--- src/rtl/serial_adder.sv ---
`default_nettype none
// +--------------------------------------------------------------------------+
// | serial_adder: multi-bit adder summing BITS_PER_CYCLE bits per clock     |
// | through a registered inter-slice carry. Optional subtract mode is       |
// | enabled by defining SERIAL_ADDER_SUB_EN.                                |
// | Revision: 1.0                                                           |
// +--------------------------------------------------------------------------+
module serial_adder #(
    parameter int WIDTH          = 8,
    parameter int BITS_PER_CYCLE = 1
) (
    input  logic             clk,
    input  logic             rst_n,
    input  logic             start,
    input  logic [WIDTH-1:0] A,
    input  logic [WIDTH-1:0] B,
    input  logic             Cin,
`ifdef SERIAL_ADDER_SUB_EN
    input  logic             Sub,
`endif
    output logic             busy,
    output logic             done,
    output logic [WIDTH-1:0] Sum,
    output logic             Cout
);

    localparam int BPC   = (BITS_PER_CYCLE < 1) ? 1 : BITS_PER_CYCLE;
    localparam int N     = WIDTH / BPC;
    localparam int CNT_W = (N > 1) ? $clog2(N) : 1;

    generate
        if (BITS_PER_CYCLE < 1 || BITS_PER_CYCLE > WIDTH) begin : g_bad_range
            $error("serial_adder: BITS_PER_CYCLE must lie in 1..WIDTH");
        end else if ((WIDTH % BITS_PER_CYCLE) != 0) begin : g_bad_divisor
            $error("serial_adder: WIDTH must be a multiple of BITS_PER_CYCLE");
        end
    endgenerate

    typedef enum logic [1:0] {
        S_IDLE = 2'd0,
        S_RUN  = 2'd1,
        S_DONE = 2'd2
    } state_t;

    state_t             r_state;
    state_t             w_state_next;
    logic               w_accept;
    logic               w_last;
    logic               w_sub;
    logic [WIDTH-1:0]   r_a;
    logic [WIDTH-1:0]   r_b;
    logic               r_carry;
    logic [CNT_W-1:0]   r_cnt;
    logic [WIDTH-1:0]   r_res;
    logic [WIDTH-1:0]   r_sum;
    logic               r_cout;
    logic [BPC:0]       w_slice;
    logic [WIDTH-1:0]   w_res_next;

`ifdef SERIAL_ADDER_SUB_EN
    assign w_sub = Sub;
`else
    assign w_sub = 1'b0;
`endif

    assign w_last  = (r_cnt == CNT_W'(N - 1));
    assign w_slice = {1'b0, r_a[BPC-1:0]} + {1'b0, r_b[BPC-1:0]} + {{BPC{1'b0}}, r_carry};

    // Result fills from the MSB end so slice 0 lands in the LSBs after N shifts.
    always_comb begin
        w_res_next                  = r_res >> BPC;
        w_res_next[WIDTH-1 -: BPC]  = w_slice[BPC-1:0];
    end

    always_ff @(posedge clk or negedge rst_n) begin
        if (!rst_n) begin
            r_state <= S_IDLE;
        end else begin
            r_state <= w_state_next;
        end
    end

    always_comb begin
        w_state_next = r_state;
        w_accept     = 1'b0;
        case (r_state)
            S_IDLE: begin
                if (start) begin
                    w_accept     = 1'b1;
                    w_state_next = S_RUN;
                end
            end
            S_RUN: begin
                if (w_last) begin
                    w_state_next = S_DONE;
                end
            end
            S_DONE: begin
                if (start) begin
                    w_accept     = 1'b1;
                    w_state_next = S_RUN;
                end else begin
                    w_state_next = S_IDLE;
                end
            end
            default: w_state_next = S_IDLE;
        endcase
    end

    always_ff @(posedge clk or negedge rst_n) begin
        if (!rst_n) begin
            r_a     <= '0;
            r_b     <= '0;
            r_carry <= 1'b0;
            r_cnt   <= '0;
            r_res   <= '0;
            r_sum   <= '0;
            r_cout  <= 1'b0;
        end else if (w_accept) begin
            // Subtraction is A + ~B + 1: invert B once at capture, seed carry with 1.
            r_a     <= A;
            r_b     <= w_sub ? ~B : B;
            r_carry <= w_sub | Cin;
            r_cnt   <= '0;
        end else if (r_state == S_RUN) begin
            r_a     <= r_a >> BPC;
            r_b     <= r_b >> BPC;
            r_carry <= w_slice[BPC];
            r_res   <= w_res_next;
            r_cnt   <= r_cnt + CNT_W'(1);
            if (w_last) begin
                r_sum  <= w_res_next;
                r_cout <= w_slice[BPC];
            end
        end
    end

    assign busy = (r_state == S_RUN);
    assign done = (r_state == S_DONE);
    assign Sum  = r_sum;
    assign Cout = r_cout;

endmodule
`default_nettype wire

--- config.mk ---
export PLATFORM = ihp-sg13g2
export DESIGN_NAME = serial_adder
export DESIGN_NICKNAME = d
export VERILOG_FILES = /design/src/rtl/serial_adder.sv
export SDC_FILE = /design/constraint.sdc
export NUM_CORES = 1
export LEC_CHECK = 0
export BUFFER_PORTS_ARGS = -buffer_cell sg13g2_buf_2
export CAP_MARGIN = 0
export CORE_AREA = 25 25 97 100
export CTS_CLUSTER_DIAMETER = 100
export DETAILED_ROUTE_END_ITERATION = 10
export DIE_AREA = 0 0 122 125
export PLACE_DENSITY = 0.84
export SLEW_MARGIN = 20
export SYNTH_ARGS = -nofsm -noshare
export SYNTH_HDL_FRONTEND = slang
export SYNTH_SLANG_ARGS = --single-unit
--- constraint.sdc ---
create_clock -name clk -period 2.1 [get_ports clk]
set_input_delay 0.63 -clock clk [delete_from_list [all_inputs] [get_ports clk]]
set_output_delay 0.63 -clock clk [all_outputs]
set_load 0.005 [all_outputs]
-- Yosys cells after proc, flatten, opt, wreduce, memory -nomap -nowiden
Index checks and enable logic that the tools add are counted.
- $add $sub $neg: 3
- multiply operators: 0
- divide/modulo/power cells: 0
- $lt $le $gt $ge: 0
- eq/ne operators: 5
- shifts and indexed selects: 0
- muxes and demuxes: 14
- bitwise operators: 1
- reduce and logical (&&, ||, !) cells: 6
- operators by type and width (cell ; number):
    2-to-1 mux 8 bit ; 4
    2-to-1 mux 3 bit ; 2
    one-hot mux 2 bit (3 select lines) ; 1
    2-to-1 mux 1 bit ; 5
    2-to-1 mux 2 bit ; 2
    AND reduction 2 bit ; 2
    adder 3 x 1 -> 3 bit, second input constant ; 1
    == test 3 bit, second input constant ; 1
    AND reduction 3 bit ; 1
    adder 1 x 1 -> 2 bit ; 1
    adder 2 x 1 -> 2 bit ; 1
    == test 2 x 1 -> 1 bit, second input constant ; 1
    == test 2 bit, second input constant ; 1
    logical NOT 2 bit ; 1
    != test 2 x 1 -> 1 bit, second input constant ; 1
    != test 2 bit, second input constant ; 1
    nonzero test 2 bit ; 1
    OR reduction 2 bit ; 1
    inverter 1 bit ; 1
- register bits after elaboration: 39
- latch bits: 0
- RAM bits: 0
- bits in read-only memories: 0
- bits of input ports: 20
- output and inout bits: 11
- logic and storage cells: 37
- memories kept: 0

-- Longest topological paths before layout
Gate-level depths: netlist of the first run.
- word-level depth: 5
- gate-level depth with buffers: 5

-- Least setup slack after synthesis of the first run
No wires, ideal clock.
- path type: input port to flip-flop
- start point: input start
- end point: register r_a[0]
- setup time: 128 ps
- arrival time: 1073 ps
- path slack: 899 ps
- stages: 4
- path through: nor2b_2 buf_1 a22oi_1 o21ai_1
- longest elaborated chain between the ends: 3
- RTL lines (element ; RTL line ; RTL):
    start: declaration ; 14 ; input logic start,
    2-to-1 mux 1 bit * ; 88, 99 ;
    2-to-1 mux 1 bit * ; -- ;
    2-to-1 mux 8 bit or nonzero test 2 bit (tied branches) ; -- ;
    end signal: assignment ; 126 ; r_a <= r_a >> BPC;
    end: declaration ; 50 ; logic [WIDTH-1:0] r_a;
Mark *: on every way between the ends. The rest lies on a longest branch, timed or not.
A chain may end at the register's enable or synchronous reset.

-- Worst setup path after layout of the first run
- start point: register r_state[0]
- end point: output busy
- longest elaborated chain between the ends: 1
- RTL lines (element ; RTL line ; RTL):
    start: declaration ; 45 ; state_t r_state;
    start signal: assignment ; 79 ; r_state <= w_state_next;
    == test 2 x 1 -> 1 bit ; 138 ; assign busy = (r_state == S_RUN);
    end: declaration ; 21 ; output logic busy,
Every way passes these cells.

==> results of run 1 <==
## worst max-delay path, cell delays in order, from the launching register on
cell and delay [ns]:
sg13g2_dfrbpq_1 0.26, sg13g2_nand2b_2 0.16, sg13g2_inv_4 0.05, sg13g2_buf_2 0.08
## layout make-up
type | count | share of cell area (%)
Sequential cell | 38 | 55.0
Timing Repair Buffer | 43 | 10.8
Inverter | 18 | 3.11
Clock inverter | 2 | 0.321
Multi-Input combinational cell | 76 | 26.9
Clock buffer | 9 | 3.86
## power groups by stage
stage	clock [mW]	sequential, mW	combinational [mW]
2_1_floorplan	0	1.57	0.453
3_3_place_gp	0	1.60	0.613
3_5_place_dp	0	1.61	0.639
4_1_cts	0.331	1.60	0.642
5_1_grt	0.356	1.63	0.710
6_report	0.319	1.60	0.636
## placed cells by master, fill, tap and decap left out
cell type / n
sg13g2_a22oi_1: 14
sg13g2_nand2b_2: 1
sg13g2_a21o_1: 1
sg13g2_dfrbpq_1: 38
sg13g2_nor2b_2: 1
sg13g2_a21oi_1: 1
sg13g2_inv_4: 1
sg13g2_inv_1: 18
sg13g2_nand2_1: 3
sg13g2_xnor2_1: 4
sg13g2_or3_1: 1
sg13g2_nor2b_1: 3
sg13g2_o21ai_1: 18
sg13g2_and3_1: 1
sg13g2_nand2b_1: 2
sg13g2_buf_4: 9
sg13g2_nand2_2: 2
sg13g2_buf_1: 13
sg13g2_buf_2: 30
sg13g2_mux2_1: 17
sg13g2_nand3_1: 4
sg13g2_nor4_1: 1
sg13g2_nor2_1: 1
sg13g2_nand3b_1: 1
sg13g2_inv_2: 1
## layer usage
metal	global-route usage, %	wire, um
Metal5	0	0
Metal4	0.121	62
Metal3	8.13	2370
Metal2	11.1	2550
## metrics by stage
step | worst slack [ns] | hold slack, ns | instance area (sq um)
4_1_cts | 0.687 | 0.309 | 3390
5_1_grt | 0.623 | 0.322 | 3390
3_5_place_dp | 0.717 | 0.297 | 3250
2_1_floorplan | 0.899 | 0.277 | 2910
3_3_place_gp | 0.748 | 0.290 | 3250
6_report | 0.699 | 0.309 | 3390
## sequential cells by signal, indices dropped and copies added (netlist names)
name / count
r_a: 8
Cout: 1
r_state: 2
Sum: 8
r_carry: 1
r_cnt: 3
r_b: 8
r_res: 7
## kinds of logic (layout without fill, tap and decap cells)
| family | count (synthesis) | in the layout |
|---|---|---|
| flops | 38 | 38 |
| compound gates | 34 | 34 |
| buf+inv | 22 | 72 |
| simple gates | 21 | 21 |
| mux | 17 | 17 |
| xor+xnor | 4 | 4 |
## worst paths after layout
check	start	endpoint	slack, ns
min in group asynchronous	rst_n	r_a[6]$_DFFE_PN0P_	0.65
min reg2reg	r_a[2]$_DFFE_PN0P_	r_a[2]$_DFFE_PN0P_	0.31
min	r_a[2]$_DFFE_PN0P_	r_a[2]$_DFFE_PN0P_	0.31
max	r_state[0]$_DFFE_PN0P_	busy	0.70
max in group asynchronous	rst_n	r_res[5]$_DFFE_PN0P_	0.95
max reg2reg	r_state[0]$_DFFE_PN0P_	r_a[4]$_DFFE_PN0P_	0.95
==> qor.json, run 1 <==
{
  "ys_ff_latch": {"value": 38},
  "finish.utilization": {"value": 65.9, "unit": "%"},
  "placement.io_buffers": {"value": 30},
  "warnings_synthesis": {"value": 1},
  "power.share.combinational": {"value": 24.9, "unit": "%"},
  "routabilityCongestion": {"value": 0.492},
  "rsz0062_at_grt": {"value": "no"},
  "synth_flop_cell": {"value": "sg13g2_dfrbpq_1"},
  "power.switching_fraction": {"value": 23.4, "unit": "%"},
  "fillCellCount": {"value": 260},
  "timing.max_cap.violations": {"value": 0},
  "finalHoldViolations": {"value": 0},
  "netlist.area_leader.share": {"value": 63.9, "unit": "%"},
  "fp.dieW": {"value": 122, "unit": "um"},
  "ant_nets": {"value": 0},
  "timing.slew.headroom": {"value": 91.1, "unit": "%"},
  "final_nets": {"value": 206},
  "pwr-share-seq": {"value": 62.6, "unit": "%"},
  "tritoncts_clock_tree": {"value": "done"},
  "synthDistinctLibCells": {"value": 24},
  "cts-root-buf": {"value": "sg13g2_buf_4"},
  "p_leak": {"value": 127, "unit": "nW"},
  "die-area": {"value": 15300, "unit": "sq um"},
  "design.core.area": {"value": 5140, "unit": "sq um"},
  "worstSetupStartpointType": {"value": "flop"},
  "timing.critical_path.arrival": {"value": 0.77, "unit": "ns"},
  "via_count": {"value": 1121},
  "synthSimpleGateAreaFrac": {"value": 7.17, "unit": "%"},
  "initial_utilization": {"value": 56.7, "unit": "%"},
  "synth_seq_area_share": {"value": 63.9, "unit": "%"},
  "hold-path-cell-count": {"value": 2},
  "syn-mean-instance-area": {"value": 21.4, "unit": "sq um"},
  "period_minus_slack": {"value": 1.40, "unit": "ns"},
  "synthCells": {"value": 136},
  "main_combinational_cell_family_by_area_after_synthesis": {"value": "compound AO/OA/AOI/OAI gates"},
  "final_antenna_diode_count": {"value": 0},
  "status": {"value": "complete, no violations"},
  "worst-endpoint-required": {"value": 1.47, "unit": "ns"},
  "stdcell_count": {"value": 186},
  "track_usage": {"value": 4.77, "unit": "%"},
  "area_growth": {"value": 16.3, "unit": "%"},
  "final_layout_size_suffix_gt1_share": {"value": 24.2, "unit": "%"},
  "synth.top_cells.by_count": {"value": "sg13g2_dfrbpq_1, sg13g2_o21ai_1, sg13g2_mux2_1"},
  "synth_most_common_cell": {"value": "sg13g2_dfrbpq_1"},
  "tapcell.inserted": {"value": 0},
  "multiInputGateArea": {"value": 913, "unit": "sq um"},
  "ctsHoldBuffers": {"value": 0},
  "maxSlewViolCount": {"value": 0},
  "die_height": {"value": 125, "unit": "um"},
  "cts_sinks": {"value": 38},
  "critPathCaptureType": {"value": "primary output"},
  "placement_rows": {"value": 19},
  "post_synth_instance_area": {"value": 2910, "unit": "sq um"},
  "postRouteWirelength": {"value": 4.98, "unit": "mm"},
  "layout_worst_path_cycle_share": {"value": 66.7, "unit": "%"},
  "detail_route.wl_per_cell": {"value": 26.8, "unit": "um"},
  "power.density": {"value": 753, "unit": "nW/um^2"},
  "clk_path_buf_depth": {"value": 2},
  "switching_power": {"value": 596, "unit": "uW"},
  "dp.cells": {"value": 175},
  "numCtsBuffers": {"value": 9},
  "clock_tree.htree_level_count": {"value": 3},
  "post-route-drc-count": {"value": 0},
  "pnr_total_power": {"value": 2.55, "unit": "mW"},
  "pre_antenna_drt_iters": {"value": 4},
  "clk_pin_slew": {"value": 0.04, "unit": "ns"},
  "pins_over_their_fanout_limit": {"value": 0},
  "clkLatencyLatePin": {"value": 0.22, "unit": "ns"},
  "tightest_slew": {"value": 0.224, "unit": "ns"},
  "postCtsSetupBuffers": {"value": 0},
  "worstHoldPathType": {"value": "flop to flop"},
  "area_taken_by_flip_flops_and_latches": {"value": 1860, "unit": "sq um"},
  "cts_resized": {"value": 0},
  "grt_first_pass_wirelength": {"value": 7.92, "unit": "mm"},
  "max-vdd-ir-drop": {"value": 0.00451, "unit": "V"},
  "design.portCount": {"value": 31},
  "p_int": {"value": 1.95, "unit": "mW"},
  "dp.final_hpwl": {"value": 3.86, "unit": "mm"},
  "grt_max_degree": {"value": 9},
  "synth_nets": {"value": 156},
  "fin_tns_setup": {"value": 0, "unit": "ns"},
  "setup_viol": {"value": 0},
  "maxClockFrequency": {"value": 714, "unit": "MHz"},
  "finClkSkew": {"value": 0.00341, "unit": "ns"},
  "synth-xor-area-share": {"value": 1.99, "unit": "%"},
  "grt_antenna_before_repair": {"value": 0},
  "number_of_global_route_vias_before_repair": {"value": 1243},
  "globalRouteOverflowTotal": {"value": 0},
  "clock_power_share": {"value": 12.5, "unit": "%"},
  "synth_compound_area_share": {"value": 11.6, "unit": "%"},
  "worst_r2r_path_depth": {"value": 6},
  "drtIter0Drc": {"value": 53},
  "yosys-mux-area-fraction": {"value": 10.6, "unit": "%"},
  "synth_top_area_cell": {"value": "sg13g2_dfrbpq_1"},
  "criticalPathCategory": {"value": "flop to primary output"},
  "synth_area_leaders": {"value": "sg13g2_dfrbpq_1, sg13g2_mux2_1, sg13g2_o21ai_1"},
  "routed_via_density": {"value": 6.03},
  "critical_path.max_fanout": {"value": 7}
}
Power figures use the tool's default switching activity.
==> run 2: changes to the inputs <==
CORE_AREA = 25 25 100 103   (was 25 25 97 100)
DIE_AREA = 0 0 125 128   (was 0 0 122 125)
PLACE_DENSITY = 0.78   (was 0.84)
clock period = 1.3 ns   (was 2.1 ns; I/O delays follow)
==> qor.json, run 2 (same netlist as run 1, synthesis figures left out) <==
{
  "power.density": {"value": 1220, "unit": "nW/um^2"},
  "initial_utilization": {"value": 51.8, "unit": "%"},
  "setup_viol": {"value": 0},
  "final_nets": {"value": 207},
  "p_leak": {"value": 160, "unit": "nW"},
  "dp.cells": {"value": 176},
  "finClkSkew": {"value": 0.00326, "unit": "ns"},
  "die_height": {"value": 128, "unit": "um"},
  "preCtsSetupSlack": {"value": 0.179, "unit": "ns"},
  "timing.max_cap.violations": {"value": 0},
  "criticalPathCategory": {"value": "flop to primary output"},
  "numCtsBuffers": {"value": 9},
  "stdcell_count": {"value": 187},
  "placement_rows": {"value": 20},
  "postCtsSetupBuffers": {"value": 0},
  "routabilityCongestion": {"value": 0.498},
  "globalRouteOverflowTotal": {"value": 0},
  "design.portCount": {"value": 31},
  "post-route-drc-count": {"value": 0},
  "critical_path.slowest_cell": {"value": "sg13g2_dfrbpq_1"},
  "clock_tree.htree_level_count": {"value": 3},
  "number_of_global_route_vias_before_repair": {"value": 1236},
  "layout_commonest_cell": {"value": "sg13g2_dfrbpq_1"},
  "final_cell_mix": {"value": "sg13g2_dfrbpq_1, sg13g2_buf_2, sg13g2_inv_1, sg13g2_o21ai_1, sg13g2_mux2_1"},
  "clkLatencyLatePin": {"value": 0.22, "unit": "ns"},
  "track_usage": {"value": 4.66, "unit": "%"},
  "design.core.area": {"value": 5620, "unit": "sq um"},
  "postRouteWirelength": {"value": 5.07, "unit": "mm"},
  "die-area": {"value": 16000, "unit": "sq um"},
  "fin_hold_ws": {"value": 0.308, "unit": "ns"},
  "worstSetupStartpointType": {"value": "flop"},
  "tapcell.inserted": {"value": 0},
  "area_growth": {"value": 16.8, "unit": "%"},
  "via_count": {"value": 1147},
  "critical_path.max_fanout": {"value": 7},
  "finish.utilization": {"value": 60.5, "unit": "%"},
  "timing.slew.headroom": {"value": 91.6, "unit": "%"},
  "grt_max_degree": {"value": 9},
  "fin_tns_setup": {"value": 0, "unit": "ns"},
  "pre_antenna_drt_iters": {"value": 4},
  "largest_stage_delay_worst_path": {"value": 0.27, "unit": "ns"},
  "clk_pin_slew": {"value": 0.04, "unit": "ns"},
  "cells_along_the_critical_path": {"value": "nand2b_2 -> inv_4 -> buf_2"},
  "maxSlewViolCount": {"value": 0},
  "worst_hold_startpoint": {"value": "r_a[1]$_DFFE_PN0P_"},
  "status": {"value": "complete, no violations"},
  "cts_resized": {"value": 0},
  "path_delay_family": {"value": "flip-flops"},
  "layout_worst_path_cycle_share": {"value": 86.7, "unit": "%"},
  "max-vdd-ir-drop": {"value": 0.00922, "unit": "V"},
  "rsz0062_at_grt": {"value": "no"},
  "critPathCaptureType": {"value": "primary output"},
  "final_antenna_diode_count": {"value": 0},
  "reg2reg_from": {"value": "r_state[0]$_DFFE_PN0P_"},
  "finalHoldViolations": {"value": 0},
  "fp.dieW": {"value": 125, "unit": "um"},
  "fillCellCount": {"value": 281},
  "worst-path-buf-inv": {"value": 2},
  "area_taken_by_flip_flops_and_latches": {"value": 1860, "unit": "sq um"},
  "ctsHoldBuffers": {"value": 0},
  "pins_over_their_fanout_limit": {"value": 0},
  "cts-root-buf": {"value": "sg13g2_buf_4"},
  "grt_antenna_before_repair": {"value": 0},
  "cts_sinks": {"value": 38},
  "worstHoldPathType": {"value": "flop to flop"},
  "postPlaceCellArea": {"value": 3260, "unit": "sq um"},
  "multiInputGateArea": {"value": 913, "unit": "sq um"},
  "routed_via_density": {"value": 6.13},
  "setup.worst_path.start": {"value": "r_state[0]$_DFFE_PN0P_"},
  "period_minus_slack": {"value": 1.13, "unit": "ns"},
  "timing.critical_path.arrival": {"value": 0.74, "unit": "ns"},
  "layout_setup_ws": {"value": 0.173, "unit": "ns"},
  "placement.io_buffers": {"value": 30},
  "maxClockFrequency": {"value": 887, "unit": "MHz"},
  "final_layout_size_suffix_gt1_share": {"value": 25.7, "unit": "%"},
  "dp.final_hpwl": {"value": 3.99, "unit": "mm"},
  "detail_route.wl_per_cell": {"value": 27.1, "unit": "um"},
  "worst-endpoint-required": {"value": 0.91, "unit": "ns"},
  "pnr_total_power": {"value": 4.14, "unit": "mW"},
  "tritoncts_clock_tree": {"value": "done"},
  "tightest_slew": {"value": 0.212, "unit": "ns"},
  "drtIter0Drc": {"value": 39},
  "grt_first_pass_wirelength": {"value": 7.93, "unit": "mm"},
  "ant_nets": {"value": 0},
  "clk_path_buf_depth": {"value": 2},
  "layout.cell_area.non_filler": {"value": 3400, "unit": "sq um"}
}
-- run 2: cell types whose count changed in the layout (fill, tap and decap cells not counted) --
cell / before / now
sg13g2_buf_2: 30 / 33
sg13g2_buf_1: 13 / 11
-- run 2: path summary, 6_finish.rpt --
check	slack (ns)	cells after the start	end
setup / recovery	0.17	3	busy
hold / removal	0.31	2	r_a[1]$_DFFE_PN0P_
setup reg to reg	0.22	5	Cout$_DFFE_PN0P_
hold reg to reg	0.31	2	r_a[1]$_DFFE_PN0P_
max in group asynchronous	0.52	3	r_res[2]$_DFFE_PN0P_
min in group asynchronous	0.37	1	r_b[2]$_DFFE_PN0P_
-- run 2: layout make-up --
cell class / instances / share of cell area, %
Clock buffer: 9 / 3.84
Clock inverter: 2 / 0.320
Inverter: 18 / 3.09
Multi-Input combinational cell: 76 / 26.8
Sequential cell: 38 / 54.7
Timing Repair Buffer: 44 / 11.2
-- run 2: metal layers --
layer | up-vias | track usage [%] | wire length, um
Metal3 | 19 | 7.40 | 2270
Metal1 | 604 | - | -
Metal5 | - | 0 | 0
Metal2 | 524 | 11.8 | 2740
Metal4 | 0 | 0 | 63
-- run 2: tightest hold or removal path, stage by stage (launching register included) --
cell and delay [ns]:
sg13g2_dfrbpq_1 0.18, sg13g2_inv_1 0.03, sg13g2_o21ai_1 0.06
-- run 2: power by group --
group	switching (mW)	total, mW	internal (mW)
Clock	0.246	0.504	0.258
Sequential	0.237	2.58	2.34
Combinational	0.488	1.05	0.562
==> run 3: changes to the inputs <==
CORE_AREA = 20 20 95 98   (was 25 25 100 103)
DIE_AREA = 0 0 115 118   (was 0 0 125 128)
==> qor.json, run 3 (same netlist as run 1, synthesis figures left out) <==
{
  "cts_sinks": {"value": 38},
  "worstHoldPathType": {"value": "flop to flop"},
  "die_height": {"value": 118, "unit": "um"},
  "p_int": {"value": 3.16, "unit": "mW"},
  "fin_tns_setup": {"value": 0, "unit": "ns"},
  "clock_tree.htree_level_count": {"value": 3},
  "finalHoldViolations": {"value": 0},
  "clock_power_share": {"value": 12.2, "unit": "%"},
  "p_leak": {"value": 141, "unit": "nW"},
  "tightest_slew": {"value": 0.231, "unit": "ns"},
  "max-vdd-ir-drop": {"value": 0.0102, "unit": "V"},
  "finClkSkew": {"value": 0.00339, "unit": "ns"},
  "routed_via_density": {"value": 6.17},
  "pwr-share-seq": {"value": 62.6, "unit": "%"},
  "fin_hold_ws": {"value": 0.307, "unit": "ns"},
  "initial_utilization": {"value": 54.5, "unit": "%"},
  "grt_max_degree": {"value": 9},
  "placement.io_buffers": {"value": 30},
  "tapcell.inserted": {"value": 0},
  "worst-endpoint-required": {"value": 0.91, "unit": "ns"},
  "routabilityCongestion": {"value": 0.508},
  "tritoncts_clock_tree": {"value": "done"},
  "clkLatencyLatePin": {"value": 0.22, "unit": "ns"},
  "layout_commonest_cell": {"value": "sg13g2_dfrbpq_1"},
  "rsz0062_at_grt": {"value": "no"},
  "finish.utilization": {"value": 63.7, "unit": "%"},
  "postPlaceCellArea": {"value": 3260, "unit": "sq um"},
  "power.switching_fraction": {"value": 23.1, "unit": "%"},
  "final_nets": {"value": 208},
  "multiInputGateArea": {"value": 913, "unit": "sq um"},
  "postCtsSetupBuffers": {"value": 0},
  "power.share.combinational": {"value": 25.2, "unit": "%"},
  "die-area": {"value": 13600, "unit": "sq um"},
  "pre_antenna_drt_iters": {"value": 4},
  "final_layout_size_suffix_gt1_share": {"value": 24.5, "unit": "%"},
  "dp.cells": {"value": 177},
  "cts_resized": {"value": 0},
  "placement_rows": {"value": 19},
  "status": {"value": "complete, no violations"},
  "fillCellCount": {"value": 267},
  "via_count": {"value": 1160},
  "timing.slew.headroom": {"value": 90.8, "unit": "%"},
  "drtIter0Drc": {"value": 70},
  "globalRouteOverflowTotal": {"value": 0},
  "post-route-drc-count": {"value": 0},
  "final_antenna_diode_count": {"value": 0},
  "worstSetupStartpointType": {"value": "flop"},
  "layout.cell_area.non_filler": {"value": 3400, "unit": "sq um"},
  "final_cell_mix": {"value": "sg13g2_dfrbpq_1, sg13g2_buf_2, sg13g2_inv_1, sg13g2_o21ai_1, sg13g2_mux2_1"},
  "stdcell_count": {"value": 188},
  "design.core.area": {"value": 5340, "unit": "sq um"},
  "numCtsBuffers": {"value": 9},
  "maxClockFrequency": {"value": 901, "unit": "MHz"},
  "cts-root-buf": {"value": "sg13g2_buf_4"},
  "clk_path_buf_depth": {"value": 2},
  "grt_first_pass_wirelength": {"value": 7.59, "unit": "mm"},
  "dp.final_hpwl": {"value": 3.76, "unit": "mm"},
  "pins_over_their_fanout_limit": {"value": 0},
  "fp.dieW": {"value": 115, "unit": "um"},
  "area_taken_by_flip_flops_and_latches": {"value": 1860, "unit": "sq um"},
  "ant_nets": {"value": 0},
  "switching_power": {"value": 953, "unit": "uW"},
  "setup_viol": {"value": 0},
  "timing.critical_path.arrival": {"value": 0.72, "unit": "ns"},
  "area_growth": {"value": 16.9, "unit": "%"},
  "grt_antenna_before_repair": {"value": 0},
  "track_usage": {"value": 5.34, "unit": "%"},
  "postRouteWirelength": {"value": 4.86, "unit": "mm"},
  "timing.max_cap.violations": {"value": 0},
  "layout_worst_path_cycle_share": {"value": 85.3, "unit": "%"},
  "detail_route.wl_per_cell": {"value": 25.9, "unit": "um"},
  "number_of_global_route_vias_before_repair": {"value": 1192},
  "design.portCount": {"value": 31},
  "critical_path.max_fanout": {"value": 7},
  "power.density": {"value": 1210, "unit": "nW/um^2"},
  "maxSlewViolCount": {"value": 0},
  "clk_pin_slew": {"value": 0.04, "unit": "ns"},
  "criticalPathCategory": {"value": "flop to primary output"},
  "ctsHoldBuffers": {"value": 0},
  "critPathCaptureType": {"value": "primary output"},
  "period_minus_slack": {"value": 1.11, "unit": "ns"}
}
## run 3: changes by cell type in the layout (fill, tap and decap cells not counted), sizes merged
cell and delta:
buf +1
## run 3: layer usage
metal | global-route usage, % | wire length [um] | vias to the layer above
Metal4 | 0 | 167 | 4
Metal2 | 13.6 | 2530 | 509
Metal5 | 0 | 14 | -
Metal3 | 8.23 | 2150 | 42
Metal1 | - | - | 605
## run 3: power groups by stage
stage | clock [mW] | combinational, mW | sequential [mW]
2_1_floorplan | 0 | 0.732 | 2.53
3_3_place_gp | 0 | 1.00 | 2.57
3_5_place_dp | 0 | 1.05 | 2.60
4_1_cts | 0.520 | 1.05 | 2.58
5_1_grt | 0.563 | 1.15 | 2.63
6_report | 0.504 | 1.04 | 2.58
## run 3: worst paths after layout
check	cells past startpoint	start	slack, ns	to
max	3	r_state[0]$_DFFE_PN0P_	0.19	busy
min	2	r_b[2]$_DFFE_PN0P_	0.31	r_b[2]$_DFFE_PN0P_
max reg2reg	4	r_state[1]$_DFFE_PN0P_	0.31	r_res[1]$_DFFE_PN0P_
min reg2reg	2	r_b[2]$_DFFE_PN0P_	0.31	r_b[2]$_DFFE_PN0P_
max in group asynchronous	3	rst_n	0.57	r_res[5]$_DFFE_PN0P_
min in group asynchronous	1	rst_n	0.41	r_b[1]$_DFFE_PN0P_
## run 3: layout make-up
cell class	count	area share (%)
Clock inverter	2	0.320
Inverter	18	3.09
Sequential cell	38	54.7
Multi-Input combinational cell	76	26.8
Clock buffer	9	3.84
Timing Repair Buffer	45	11.2
## run 3: through the flow
stage,setup WS (ns),power (mW)
6_report,0.191,4.12
2_1_floorplan,0.339,3.26
4_1_cts,0.169,4.16
5_1_grt,0.116,4.34
3_5_place_dp,0.201,3.64
3_3_place_gp,0.260,3.58
## run 3: worst max-delay path, stage by stage, from the launching register on
cell and delay (ns):
sg13g2_dfrbpq_1 0.26, sg13g2_nand2b_2 0.09, sg13g2_inv_4 0.06, sg13g2_buf_2 0.09
